### config.mk
export PLATFORM = asap7
export DESIGN_NAME = cr16_alu_ctrl
export DESIGN_NICKNAME = d
export VERILOG_FILES = /design/src/rtl/cr16_pkg.sv /design/src/rtl/cr16_instr_decode.sv /design/src/rtl/cr16_alu_ctrl.sv
export SDC_FILE = /design/constraint.sdc
export NUM_CORES = 1
export LEC_CHECK = 0
export ABC_AREA = 1
export ABC_CLOCK_PERIOD_IN_PS = 280
export BUFFER_PORTS_ARGS = -buffer_cell BUFx2_ASAP7_75t_R
export CORE_MARGIN = 1
export CORE_UTILIZATION = 45
export CORNER = BC
export DETAILED_ROUTE_END_ITERATION = 10
export HOLD_SLACK_MARGIN = 12.0
export PLACE_DENSITY = 0.83
export SLEW_MARGIN = 20
export SYNTH_ARGS = -nofsm -noshare
export SYNTH_HDL_FRONTEND = slang
export SYNTH_HIERARCHICAL = 1
export SYNTH_MINIMUM_KEEP_SIZE = 0
export SYNTH_SLANG_ARGS = --single-unit
### constraint.sdc
# times in ps, capacitances in fF
create_clock -name I_CLK -period 280 [get_ports I_CLK]
set_input_delay 14 -clock I_CLK [delete_from_list [all_inputs] [get_ports I_CLK]]
set_output_delay 14 -clock I_CLK [all_outputs]
set_load 0.5 [all_outputs]
### src/rtl/cr16_pkg.sv
// Shared encodings for the CR16 ALU controller: ALU opcodes, PSR bit indices,
// instruction fields and FSM states. CR16_CMP_EN enables the CMP/CMPI opext.
package cr16_pkg;

  localparam logic [3:0] ALU_ADD  = 4'd0;
  localparam logic [3:0] ALU_ADDU = 4'd1;
  localparam logic [3:0] ALU_ADDC = 4'd2;
  localparam logic [3:0] ALU_SUB  = 4'd4;
  localparam logic [3:0] ALU_AND  = 4'd6;
  localparam logic [3:0] ALU_OR   = 4'd7;
  localparam logic [3:0] ALU_XOR  = 4'd8;
  localparam logic [3:0] ALU_LSH  = 4'd10;
  localparam logic [3:0] ALU_RSH  = 4'd11;

  localparam int unsigned PSR_C = 0;
  localparam int unsigned PSR_L = 1;
  localparam int unsigned PSR_F = 2;
  localparam int unsigned PSR_Z = 3;
  localparam int unsigned PSR_N = 4;

  localparam logic [3:0] OP_REG   = 4'b0000;
  localparam logic [3:0] OP_SHIFT = 4'b1000;

  localparam logic [3:0] EXT_AND  = 4'b0001;
  localparam logic [3:0] EXT_OR   = 4'b0010;
  localparam logic [3:0] EXT_XOR  = 4'b0011;
  localparam logic [3:0] EXT_ADD  = 4'b0101;
  localparam logic [3:0] EXT_ADDU = 4'b0110;
  localparam logic [3:0] EXT_ADDC = 4'b0111;
  localparam logic [3:0] EXT_SUB  = 4'b1001;
  localparam logic [3:0] EXT_CMP  = 4'b1011;

  typedef enum logic [2:0] {
    ST_IDLE,
    ST_DECODE,
    ST_EXEC,
    ST_WB,
    ST_ILL
  } state_t;

  typedef struct packed {
    logic       legal;
    logic [3:0] alu_op;
    logic       sign_ext;
    logic       is_cmp;
  } ext_map_t;

  // Register and immediate forms share the opext code space, so one table serves both.
  function automatic ext_map_t map_ext(input logic [3:0] ext);
    ext_map_t m;
    m       = '0;
    m.legal = 1'b1;
    case (ext)
      EXT_AND:  m.alu_op = ALU_AND;
      EXT_OR:   m.alu_op = ALU_OR;
      EXT_XOR:  m.alu_op = ALU_XOR;
      EXT_ADDU: m.alu_op = ALU_ADDU;
      EXT_ADD: begin
        m.alu_op   = ALU_ADD;
        m.sign_ext = 1'b1;
      end
      EXT_ADDC: begin
        m.alu_op   = ALU_ADDC;
        m.sign_ext = 1'b1;
      end
      EXT_SUB: begin
        m.alu_op   = ALU_SUB;
        m.sign_ext = 1'b1;
      end
      EXT_CMP: begin
`ifdef CR16_CMP_EN
        m.alu_op   = ALU_SUB;
        m.sign_ext = 1'b1;
        m.is_cmp   = 1'b1;
`else
        m.legal    = 1'b0;
`endif
      end
      default: m.legal = 1'b0;
    endcase
    return m;
  endfunction

endpackage

### src/rtl/cr16_instr_decode.sv
// Combinational CR16 instruction decoder: ALU opcode plus operand-mux and
// write-back controls. CMP/CMPI legality follows CR16_CMP_EN.
module cr16_instr_decode
  import cr16_pkg::*;
(
  input  logic [15:0] i_instr,
  output logic [3:0]  o_alu_op,
  output logic        o_use_imm,
  output logic        o_sign_ext,
  output logic        o_swap_ab,
  output logic        o_wb_en,
  output logic        o_illegal
);

  logic [3:0] w_op;
  ext_map_t   w_map;

  assign w_op  = i_instr[15:12];
  assign w_map = map_ext((w_op == OP_REG) ? i_instr[7:4] : w_op);

  always_comb begin
    o_alu_op   = '0;
    o_use_imm  = 1'b0;
    o_sign_ext = 1'b0;
    o_swap_ab  = 1'b0;
    o_wb_en    = 1'b0;
    o_illegal  = 1'b1;
    if (w_op == OP_SHIFT) begin
      if (i_instr[7:5] == 3'b000) begin
        o_alu_op  = i_instr[4] ? ALU_RSH : ALU_LSH;
        o_use_imm = 1'b1;
        o_swap_ab = 1'b1;
        o_wb_en   = 1'b1;
        o_illegal = 1'b0;
      end
    end else if (w_map.legal) begin
      o_alu_op   = w_map.alu_op;
      o_use_imm  = (w_op != OP_REG);
      o_sign_ext = w_map.sign_ext;
      o_wb_en    = !w_map.is_cmp;
      o_illegal  = 1'b0;
    end
  end

endmodule

### src/rtl/cr16_alu_ctrl.sv
// CR16 ALU initiator: accepts an instruction, reads operands, drives the ALU
// for one cycle, writes back and updates the PSR. Optional macro: CR16_CMP_EN.
module cr16_alu_ctrl
  import cr16_pkg::*;
#(
  parameter int unsigned P_WIDTH = 16
) (
  input  logic               I_CLK,
  input  logic               I_RESET,
  input  logic               I_INSTR_VALID,
  output logic               O_INSTR_READY,
  input  logic [15:0]        I_INSTR,
  output logic [3:0]         O_RS_ADDR,
  output logic [3:0]         O_RD_ADDR,
  input  logic [P_WIDTH-1:0] I_RS_DATA,
  input  logic [P_WIDTH-1:0] I_RD_DATA,
  output logic               O_ALU_ENABLE,
  output logic [3:0]         O_ALU_OPCODE,
  output logic [P_WIDTH-1:0] O_ALU_A,
  output logic [P_WIDTH-1:0] O_ALU_B,
  input  logic [P_WIDTH-1:0] I_ALU_C,
  input  logic [4:0]         I_ALU_STATUS,
  output logic               O_WB_EN,
  output logic [3:0]         O_WB_ADDR,
  output logic [P_WIDTH-1:0] O_WB_DATA,
  output logic [4:0]         O_PSR,
  output logic               O_ILLEGAL
);

  state_t             r_state;
  logic               r_ready;
  logic [15:0]        r_instr;
  logic [3:0]         r_rs_addr;
  logic [3:0]         r_rd_addr;
  logic               r_alu_en;
  logic [3:0]         r_alu_op;
  logic [P_WIDTH-1:0] r_alu_a;
  logic [P_WIDTH-1:0] r_alu_b;
  logic               r_wb_req;
  logic               r_wb_en;
  logic [3:0]         r_wb_addr;
  logic [4:0]         r_psr;
  logic               r_illegal;

  logic [3:0]         w_alu_op;
  logic               w_use_imm;
  logic               w_sign_ext;
  logic               w_swap_ab;
  logic               w_wb_en;
  logic               w_illegal;
  logic [7:0]         w_imm8;
  logic [P_WIDTH-1:0] w_imm_ext;
  logic [P_WIDTH-1:0] w_shamt;
  logic [P_WIDTH-1:0] w_a;
  logic [P_WIDTH-1:0] w_b;
  logic [4:0]         w_psr_next;

  cr16_instr_decode u_decode (
    .i_instr    (r_instr),
    .o_alu_op   (w_alu_op),
    .o_use_imm  (w_use_imm),
    .o_sign_ext (w_sign_ext),
    .o_swap_ab  (w_swap_ab),
    .o_wb_en    (w_wb_en),
    .o_illegal  (w_illegal)
  );

  assign w_imm8    = r_instr[7:0];
  assign w_imm_ext = w_sign_ext ? {{(P_WIDTH-8){w_imm8[7]}}, w_imm8}
                                : {{(P_WIDTH-8){1'b0}}, w_imm8};
  assign w_shamt   = {{(P_WIDTH-4){1'b0}}, r_instr[3:0]};

  // Shifts operate on Rdest, so the operand roles flip relative to ALU ops.
  always_comb begin
    w_a = '0;
    w_b = '0;
    if (w_swap_ab) begin
      w_a = I_RD_DATA;
      w_b = w_shamt;
    end else begin
      w_a = w_use_imm ? w_imm_ext : I_RS_DATA;
      w_b = I_RD_DATA;
    end
  end

  assign w_psr_next[PSR_C] = I_ALU_STATUS[PSR_C];
  assign w_psr_next[PSR_L] = I_ALU_STATUS[PSR_L];
  assign w_psr_next[PSR_F] = I_ALU_STATUS[PSR_F];
  assign w_psr_next[PSR_Z] = I_ALU_STATUS[PSR_Z];
  assign w_psr_next[PSR_N] = I_ALU_STATUS[PSR_N];

  always_ff @(posedge I_CLK) begin
    if (I_RESET) begin
      r_state   <= ST_IDLE;
      r_ready   <= 1'b1;
      r_instr   <= '0;
      r_rs_addr <= '0;
      r_rd_addr <= '0;
      r_alu_en  <= 1'b0;
      r_alu_op  <= '0;
      r_alu_a   <= '0;
      r_alu_b   <= '0;
      r_wb_req  <= 1'b0;
      r_wb_en   <= 1'b0;
      r_wb_addr <= '0;
      r_psr     <= '0;
      r_illegal <= 1'b0;
    end else begin
      r_alu_en  <= 1'b0;
      r_wb_en   <= 1'b0;
      r_illegal <= 1'b0;
      case (r_state)
        ST_IDLE: begin
          if (I_INSTR_VALID && r_ready) begin
            r_instr   <= I_INSTR;
            r_rs_addr <= I_INSTR[3:0];
            r_rd_addr <= I_INSTR[11:8];
            r_ready   <= 1'b0;
            r_state   <= ST_DECODE;
          end
        end
        ST_DECODE: begin
          r_rs_addr <= '0;
          r_rd_addr <= '0;
          if (w_illegal) begin
            r_illegal <= 1'b1;
            r_state   <= ST_ILL;
          end else begin
            r_alu_en <= 1'b1;
            r_alu_op <= w_alu_op;
            r_alu_a  <= w_a;
            r_alu_b  <= w_b;
            r_wb_req <= w_wb_en;
            r_state  <= ST_EXEC;
          end
        end
        ST_EXEC: begin
          r_alu_op  <= '0;
          r_alu_a   <= '0;
          r_alu_b   <= '0;
          r_wb_en   <= r_wb_req;
          r_wb_addr <= r_wb_req ? r_instr[11:8] : '0;
          r_state   <= ST_WB;
        end
        ST_WB: begin
          r_psr     <= w_psr_next;
          r_wb_addr <= '0;
          r_wb_req  <= 1'b0;
          r_ready   <= 1'b1;
          r_state   <= ST_IDLE;
        end
        ST_ILL: begin
          r_ready <= 1'b1;
          r_state <= ST_IDLE;
        end
        default: begin
          r_ready <= 1'b1;
          r_state <= ST_IDLE;
        end
      endcase
    end
  end

  assign O_INSTR_READY = r_ready;
  assign O_RS_ADDR     = r_rs_addr;
  assign O_RD_ADDR     = r_rd_addr;
  assign O_ALU_ENABLE  = r_alu_en;
  assign O_ALU_OPCODE  = r_alu_op;
  assign O_ALU_A       = r_alu_a;
  assign O_ALU_B       = r_alu_b;
  assign O_WB_EN       = r_wb_en;
  assign O_WB_ADDR     = r_wb_addr;
  // The ALU result only arrives in the WB cycle, so write data is gated, not registered.
  assign O_WB_DATA     = r_wb_en ? I_ALU_C : '0;
  assign O_PSR         = r_psr;
  assign O_ILLEGAL     = r_illegal;

endmodule
### After elaboration in Yosys (flattened, before gate mapping)

Index checks and enable logic that the tools add are counted.

* bits of input ports: 72
* output and inout bits: 73
* logic and storage cells: 94
* flip-flop bits (word level): 77

* bitwise gates (word level): 3
* reductions and logical operators: 19
* equal/unequal tests: 13
* mux-type cells: 45

Operators with widths (number)
* 2-to-1 mux 16 bit: 7
* one-hot mux 16 bit (2 select lines): 2
* 2-to-1 mux 4 bit: 8
* one-hot mux 4 bit (2 select lines): 4
* one-hot mux 4 bit (6 select lines): 1
* 2-to-1 mux 1 bit: 18
* equality test 4 x 3 -> 1 bit, second input constant: 3
* AND reduction 2 bit: 5
* one-hot mux 3 bit (3 select lines): 1
* equality test 4 x 2 -> 1 bit, second input constant: 2
* equality test 4 bit, second input constant: 2
* nonzero test 2 bit: 4
* OR reduction 7 bit: 1
* equality test 3 x 2 -> 1 bit, second input constant: 2
* logical NOT 3 bit: 2
* 2-to-1 mux 3 bit: 2
* OR reduction 2 bit: 3
* equality test 4 x 1 -> 1 bit, second input constant: 1
* logical NOT 4 bit: 1
* != test 2 bit, second input constant: 2
* one-hot mux 1 bit (2 select lines): 2
* nonzero test 4 bit: 1
* equality test 3 x 1 -> 1 bit, second input constant: 1
* inverter 1 bit: 3
* 2 further kinds: 2

### Depth between registers and ports, before layout

Gate-level depths: netlist of run 1.

* word-level depth: 12
* mapped depth: 14
* gate-level depth less buffers: 13

### Modules after synthesis

The synthesis of run 1 kept the hierarchy.

By module, submodules not included
* cr16_alu_ctrl: cells an instance 517, area each 62.300 um^2, instances 1, sequential area each 22.453 um^2
* cr16_instr_decode: cells an instance 44, area each 4.141 um^2, instances 1, sequential area each 0.000 um^2

### Worst setup path after synthesis of run 1

Ideal clock, no wire load.

* path type: flip-flop to flip-flop
* from: register r_instr[12]
* to: register r_alu_a[11], in the netlist O_ALU_A[11]
* buffers on the path: 1
* arrival: 245.8 ps
* setup slack: 20.3 ps
* library setup time: 13.9 ps
* required time: 266.1 ps
* cell stages (with the launch flop): 15
* clock period less this slack: 259.7 ps
* path through: DFFHQNx1 -> INVx1 -> NOR2x2 -> NAND2x2 -> OAI21x1 -> INVx2 -> NOR2x1 -> OAI21x1 -> AOI21x1 -> BUFx2 -> INVx1 -> AOI21x1 -> NAND2x1 -> NAND3x1 -> AOI21x1

* elaborated cells on any way between the ends: 29
* those cells by class: eq/ne (9); mux (15); reduce/logical (5)

RTL lines
* from (decl): line cr16_alu_ctrl.sv:32 `logic [15:0] r_instr;`
* from (signal assigned): line cr16_alu_ctrl.sv:96 `r_instr <= '0;`
* from (signal assigned): line cr16_alu_ctrl.sv:115 `r_instr <= I_INSTR;`
* logical NOT 4 bit: line cr16_instr_decode.sv:19 `assign w_map = map_ext((w_op == OP_REG) ? i_instr[7:4] : w_op);`
* 2-to-1 mux 4 bit: line cr16_instr_decode.sv:19
* equality test 4 x 3 -> 1 bit, or another cell as far along: line cr16_pkg.sv:53 `case (ext)`
* OR reduction 7 bit (no line)
* 2-to-1 mux 1 bit: line cr16_pkg.sv:53
* 2-to-1 mux 1 bit: line cr16_instr_decode.sv:36 `end else if (w_map.legal) begin`
* 2-to-1 mux 1 bit *: line cr16_instr_decode.sv:28 `if (w_op == OP_SHIFT) begin`
* net w_use_imm: line cr16_alu_ctrl.sv:46 `logic w_use_imm;`
* 2-to-1 mux 16 bit *: line cr16_alu_ctrl.sv:81 `w_a = w_use_imm ? w_imm_ext : I_RS_DATA;`
* 2-to-1 mux 16 bit *: line cr16_alu_ctrl.sv:77 `if (w_swap_ab) begin`
* 2-to-1 mux 16 bit *: line cr16_alu_ctrl.sv:125 `if (w_illegal) begin`
* one-hot mux 16 bit (2 select lines) *: line cr16_alu_ctrl.sv:112 `case (r_state)`
* to (signal assigned): line cr16_alu_ctrl.sv:131 `r_alu_a <= w_a;`
* to (decl): line cr16_alu_ctrl.sv:37 `logic [P_WIDTH-1:0] r_alu_a;`

Mark *: on every way through the listed nets, which the timed path passes. The rest lies on a longest branch. The select of a mux whose other input is x is not followed.
A chain may end at the register's enable or synchronous reset.

### Worst setup path in the final report of run 1

* from: register r_instr[15]
* to: register r_alu_a[10], in the netlist O_ALU_A[10]

Same word-level chain as after synthesis.

==> results of run 1 <==
flip-flops by register name, summed over array words and instances (netlist names), 3 cells and up:
| register | cells |
|---|---|
| O_WB_ADDR | 4 |
| O_ALU_B | 16 |
| O_RD_ADDR | 4 |
| r_state | 3 |
| O_ALU_A | 16 |
| O_ALU_OPCODE | 4 |
| r_instr | 16 |
| O_RS_ADDR | 4 |
| O_PSR | 5 |
worst max-delay path: stages (launching register included):
cell      delay [ps]
DFFHQNx1          42
INVx1             18
NOR2x2            14
NAND2x2           14
OAI21x1           16
INVx2             12
NOR2x1             9
OAI21x1           18
AOI21x1           17
INVx1             43
AOI21x1           15
NAND2x1           15
NAND3x1           10
AOI21x1           10
timing repair:
action | in CTS | in global routing
setup buffers | 0 | 3
setup endpoints to repair | 0 | 34
endpoints found under the hold margin | 64 | 2
hold buffers | 132 | 2
gates resized for setup | 0 | 4
power breakdown:
part	leakage (nW)	internal (W)	total [W]	switching, W
clock network	1.36	0.000139	0.000286	0.000148
registers	12.6	0.000604	0.000660	0.0000566
logic	43.6	0.000486	0.00129	0.000804
total	57.6	0.00123	0.00224	0.00101
layer usage:
layer	up-vias	wire length [um]	part of all wire
M7	-	0	0
M6	0	0	0
M5	0	98	0.063
M1	2265	-	-
M4	96	129	0.083
M2	2883	541	0.35
M3	318	791	0.51
metrics by stage:
step                TNS [ps]  worst slack, ps  cell area, um2
CTS                        0             2.95            89.3
global placement           0             15.6            77.9
detailed placement         0             7.67            77.9
floorplan                  0             20.3            66.4
global route           -1.90            -1.33            89.8
finish                     0             7.13            89.8
cell type report:
cell class / count / area [um2] / area share
clock buffer: 14 / 1.62 / 0.0180
clock inverter: 2 / 0.146 / 0.00162
inverter: 108 / 4.93 / 0.0549
multi-input combinational: 345 / 36.5 / 0.406
sequential: 77 / 22.5 / 0.250
tap: 88 / 2.57 / 0.0286
timing repair buffer: 290 / 21.6 / 0.241
cell usage in the layout (no fill, tap or decap), drive strengths merged:
master,synthesis,layout
OR4,1,1
OAI21,32,32
AND3,5,5
AND2,26,26
NAND3,26,26
BUF,31,304
DFFHQN,77,77
AOI21,78,78
AO21,11,11
AND4,1,1
INV,108,110
NAND2,100,100
NOR3,1,1
AO22,1,1
NOR2,35,35
OA21,7,7
OAI22,6,6
OR2,15,15
cell families (layout without fill, tap and decap cells):
kind of cell	count (synthesis)	count (layout)	share of synthesized area
AND/OR/NAND/NOR	210	210	0.315
flip-flops	77	77	0.338
buffers and inverters	139	414	0.113
AO/OA/AOI/OAI	135	135	0.233
worst max path at each step:
| stage | startpoint | to | slack [ps] | cells after the start |
|---|---|---|---|---|
| global route | r_instr[15]$_SDFFE_PP0P_ | O_ALU_A[10]$_SDFFE_PP0P_ | -1 | 13 |
| global placement | r_instr[12]$_SDFFE_PP0P_ | O_ALU_A[11]$_SDFFE_PP0P_ | 16 | 13 |
| floorplan | r_instr[12]$_SDFFE_PP0P_ | O_ALU_A[11]$_SDFFE_PP0P_ | 20 | 14 |
| detailed placement | r_instr[12]$_SDFFE_PP0P_ | O_ALU_B[2]$_SDFFE_PP0P_ | 8 | 13 |
| CTS | r_instr[12]$_SDFFE_PP0P_ | O_ALU_A[11]$_SDFFE_PP0P_ | 3 | 14 |
| finish | r_instr[15]$_SDFFE_PP0P_ | O_ALU_A[10]$_SDFFE_PP0P_ | 7 | 13 |
==> metrics.txt, run 1 <==
pwr dens ~25,000 nW/um2; Max Slew Vio Count 0; Vias about 5,600; clk sink count 77; CTS tree built; count leader, synth INVx1; worst r2r src r_instr[15]$_SDFFE_PP0P_; share of cells above drive strength 1 0.443; clock latency on the worst-skew pair 47 ps; Worst Setup Start Kind register; Post-route DRC 0; Worst Setup End Kind register; Cells after Synth 561; number of fill cells 702; Post-Syn Nets 633; Main synth FF type DFFHQNx1; hold depth 4; RSZ-0062 raised after global routing yes; main area contributors after synthesis DFFHQNx1 (34%), AOI21x1 (14%), NAND2x1 (13%); Cells after DPL around 770; Pre-antenna DRT Iters 3; Vert. Die Dim 14.2 um; GRT Resource Usage Total 0.0981; Yosys warning count 33; Max-Cap Viols 0; smallest hold slack 12.5 ps; number of DRC markers in iteration 0 142; flop-to-flop setup slack 7 ps; final cell utilization of the core 0.625; Initial Util 0.462; crit path time final between 200 and 300 ps; #FFs+latches synth 77; fin cells 924; LEAKAGE 57.6 nW; synthesis-to-layout area growth 35.2%; Req. time, crit path 315 ps; Worst-Margin Slew 158 ps; die area 200 um2; antenna-violating nets left 0; top cell type's share of synthesized area 0.338; PortBufs around 140; f_max 3660 MHz; hold path endpoint O_RS_ADDR[2]$_SDFFE_PP0P_; Distinct cells, synth 25; Post-synth top cells INVx1 (103), NAND2x1 (95), AOI21x1 (78); kind of critical path register to register; min-delay worst type input port to register; Worst R2R Path Depth 13; nets@finish 903; Syn Area/Cell around 0.12 um2; IO Pins 145; final worst-path cycle share 0.975; worst hold start I_RESET; Worst Path Arrival 308 ps; Clock Skew 3.02 ps; vias in the first global route 5,641; GR Layer Usage M4 0.0228; Via density ~6; clk slew on worst S/H paths 18 ps; M3 Usage GRT 0.211; sequential fraction of the synthesis area 0.338; dpl hpwl ~1.1 mm; Fin. Hold Viols 0; CP Max Fanout 10; average wire per standard cell between 1.5 and 2 um; CTS buffer count 9; Cell Area, Synth 66.4 um2; global-route wire length before repair 2.51 mm; outcome finished, final reports clean; CTS Buffer Depth 2; antenna fix cells 0; drt total wl 1.56 mm; # setup viols final 0; grt total ovfl 0; peak supply drop 6.88 mV; cell accounting for the most synthesized area DFFHQNx1; H-tree levels 3; M2 usage in global routing 0.198; Root Driver BUFx4; R2R Path End O_ALU_A[10]$_SDFFE_PP0P_; Final Total Pwr ~0.0022 W; Rows between 40 and 50; die width 14.2 um; core area 144 um2; global routing's busiest layer M3; largest net degree at the start of global routing 58; Synth async-reset ratio 0; GP Congestion ~0.57; Max-slew headroom 0.506
Note: power is estimated with default switching activity, not from simulation.
==> inputs of run 2 (changes only) <==
--- a/config.mk
+++ b/config.mk
@@ -9,11 +9,11 @@
 export ABC_CLOCK_PERIOD_IN_PS = 280
 export BUFFER_PORTS_ARGS = -buffer_cell BUFx2_ASAP7_75t_R
 export CORE_MARGIN = 1
-export CORE_UTILIZATION = 45
+export CORE_UTILIZATION = 30
 export CORNER = BC
 export DETAILED_ROUTE_END_ITERATION = 10
 export HOLD_SLACK_MARGIN = 12.0
-export PLACE_DENSITY = 0.83
+export PLACE_DENSITY = 0.64
 export SLEW_MARGIN = 20
 export SYNTH_ARGS = -nofsm -noshare
 export SYNTH_HDL_FRONTEND = slang
==> metrics.txt, run 2 (synthesis gave the netlist of run 1 again) <==
share of cells above drive strength 1 0.448 (+0.00581); min-delay worst type input port to register; DR top layer M5; nets@finish 912 (+1.0%); CTS tree built; antenna fix cells 0 (unchanged); Max-Cap Viols 0 (unchanged); Post-route DRC 0 (unchanged); M2 WL 616 um (+14%); final worst-path cycle share 0.960 (-0.0143); Max Slew Vio Count 0 (unchanged); Rows 54 (+23%); pre-CTS WS 11.0 ps (+3.34 ps); IO Pins 145 (unchanged); crit path time final 269 ps (-4.01 ps); Slowest cell on crit path DFFHQNx1; core area 217 um2 (+51%); Via density 5.70 (-5.3%); CP Cell Sequence INVx1, NOR2x2, NAND2x2, OAI21x1, NOR2x1, OAI21x1, NAND2x2, INVx4, NOR3x1, BUFx6f, NAND3x1, AOI21x1, BUFx2; final cell utilization of the core 0.420 (-0.205); Max-slew headroom 0.571 (+0.0651); Clock Skew 3.49 ps (+0.474 ps); clock latency on the worst-skew pair 48 ps (about the same); # setup viols final 0 (unchanged); largest net degree at the start of global routing 58 (unchanged); grt total ovfl 0 (unchanged); vias in the first global route 5,319 (-5.7%); Initial Util 0.307 (-0.155); most common cell after layout, fill and taps aside BUFx2; GRT Resource Usage Total 0.0687 (-0.0293); Fin Setup TNS 0 ps (unchanged); CTS buffer count 9 (unchanged); PortBufs 144 (unchanged); clk slew on worst S/H paths 17 ps (about the same); crit path from r_instr[15]$_SDFFE_PP0P_; Cells after DPL 795 (+3.1%); die area 285 um2 (+42%); peak supply drop 5.63 mV (-18%); average wire per standard cell 1.64 um (-2.6%); dpl hpwl 1.13 mm (+4.4%); CP Max Fanout 30 (+20); drt total wl 1.56 mm (+0.26%); Fin. Hold Viols 0 (unchanged); routed length on M4 141 um (+9.3%); die width 16.9 um (+19%); clk sink count 77 (unchanged); Vias 5,421 (-2.5%); global-route wire length before repair 2.52 mm (+0.24%); Req. time, crit path 325 ps (+9 ps); pwr dens 24,600 nW/um2 (-1.0%); number of DRC markers in iteration 0 62 (-56%); Final WS setup 11.1 ps (+4.01 ps); CTS Buffer Depth 2 (unchanged); fin cells 951 (+2.9%); outcome finished, final reports clean; synthesis-to-layout area growth 36.8%; Worst Path Arrival 313 ps (+5 ps); LEAKAGE 57.9 nW (+0.58%); most frequent cells in the layout BUFx2 (287), INVx1 (101), NAND2x1 (95); Vert. Die Dim 16.9 um (+19%); antenna-violating nets left 0 (unchanged); RSZ-0062 raised after global routing no; Worst Setup End Kind register; M3 wire length 725 um (-8.3%); kind of critical path register to register; Pre-antenna DRT Iters 3 (unchanged); Worst Setup Start Kind register; worst r2r src r_instr[15]$_SDFFE_PP0P_; Worst-Margin Slew 137 ps (-20.8 ps); worst hold start I_RD_DATA[8]; f_max 3720 MHz (+1.5%); slowest cell delay on critical path 42 ps (about the same); Root Driver BUFx4; GP Congestion 0.550 (-3.9%); H-tree levels 3 (unchanged); smallest hold slack 14.9 ps (+2.32 ps)
run 2: cell types whose count changed in the layout (fill, tap and decap cells not counted):
cell    delta
BUFx2      +9
BUFx3      +3
BUFx4f     -3
INVx3      -2
BUFx12     +1
BUFx6f     -1
INVx1      -1
INVx2      +1
run 2: worst max-delay path, delay by kind of cell, from the launching register on:
kind	cells	cell delay, ps
AO/OA/AOI/OAI	3	52
buffers and inverters	4	73
flip-flops	1	42
AND/OR/NAND/NOR	6	88
run 2: timing repair:
action,4_1_cts,5_1_grt
setup endpoints to repair,0,7
setup buffers,0,0
gates resized for setup,0,3
hold endpoints to repair,66,1
hold buffers,141,1
run 2: layer usage:
| metal | GRT usage | vias to the layer above |
|---|---|---|
| M2 | 0.153 | 2784 |
| M3 | 0.135 | 266 |
| M7 | 0 | - |
| M4 | 0.0254 | 90 |
| M1 | - | 2281 |
| M6 | 0 | 0 |
| M5 | 0.0227 | 0 |
run 2: area by class of cell:
| class | count | area [um2] |
|---|---|---|
| Inverter | 108 | 4.94 |
| Fill cell | 1121 | 126 |
| Sequential cell | 77 | 22.5 |
| Clock buffer | 14 | 1.69 |
| Timing Repair Buffer | 299 | 22.2 |
| Multi-Input combinational cell | 345 | 36.5 |
| Tap cell | 108 | 3.15 |
run 2: worst paths after layout:
path | endpoint | slack [ps] | cells after the start
worst min-delay path | O_ALU_A[8]$_SDFFE_PP0P_ | 15 | 5
worst max-delay path | O_ALU_A[7]$_SDFFE_PP0P_ | 11 | 13
worst max register to register | O_ALU_A[7]$_SDFFE_PP0P_ | 11 | 13
worst min register to register | r_instr[15]$_SDFFE_PP0P_ | 36 | 1
run 2: metrics by stage:
stage          area, um2  total power (W)
2_1_floorplan       66.4          0.00171
3_3_place_gp        78.8          0.00190
3_5_place_dp        78.8          0.00190
4_1_cts             90.8          0.00225
5_1_grt             90.9          0.00233
6_report            90.9          0.00224
run 2: power breakdown:
part	internal [W]	total [W]	switching (W)	leakage (nW)
registers	0.000604	0.000660	0.0000565	12.6
clock network	0.000146	0.000289	0.000143	1.36
logic	0.000491	0.00129	0.000800	43.9
total	0.00124	0.00224	0.000999	57.9
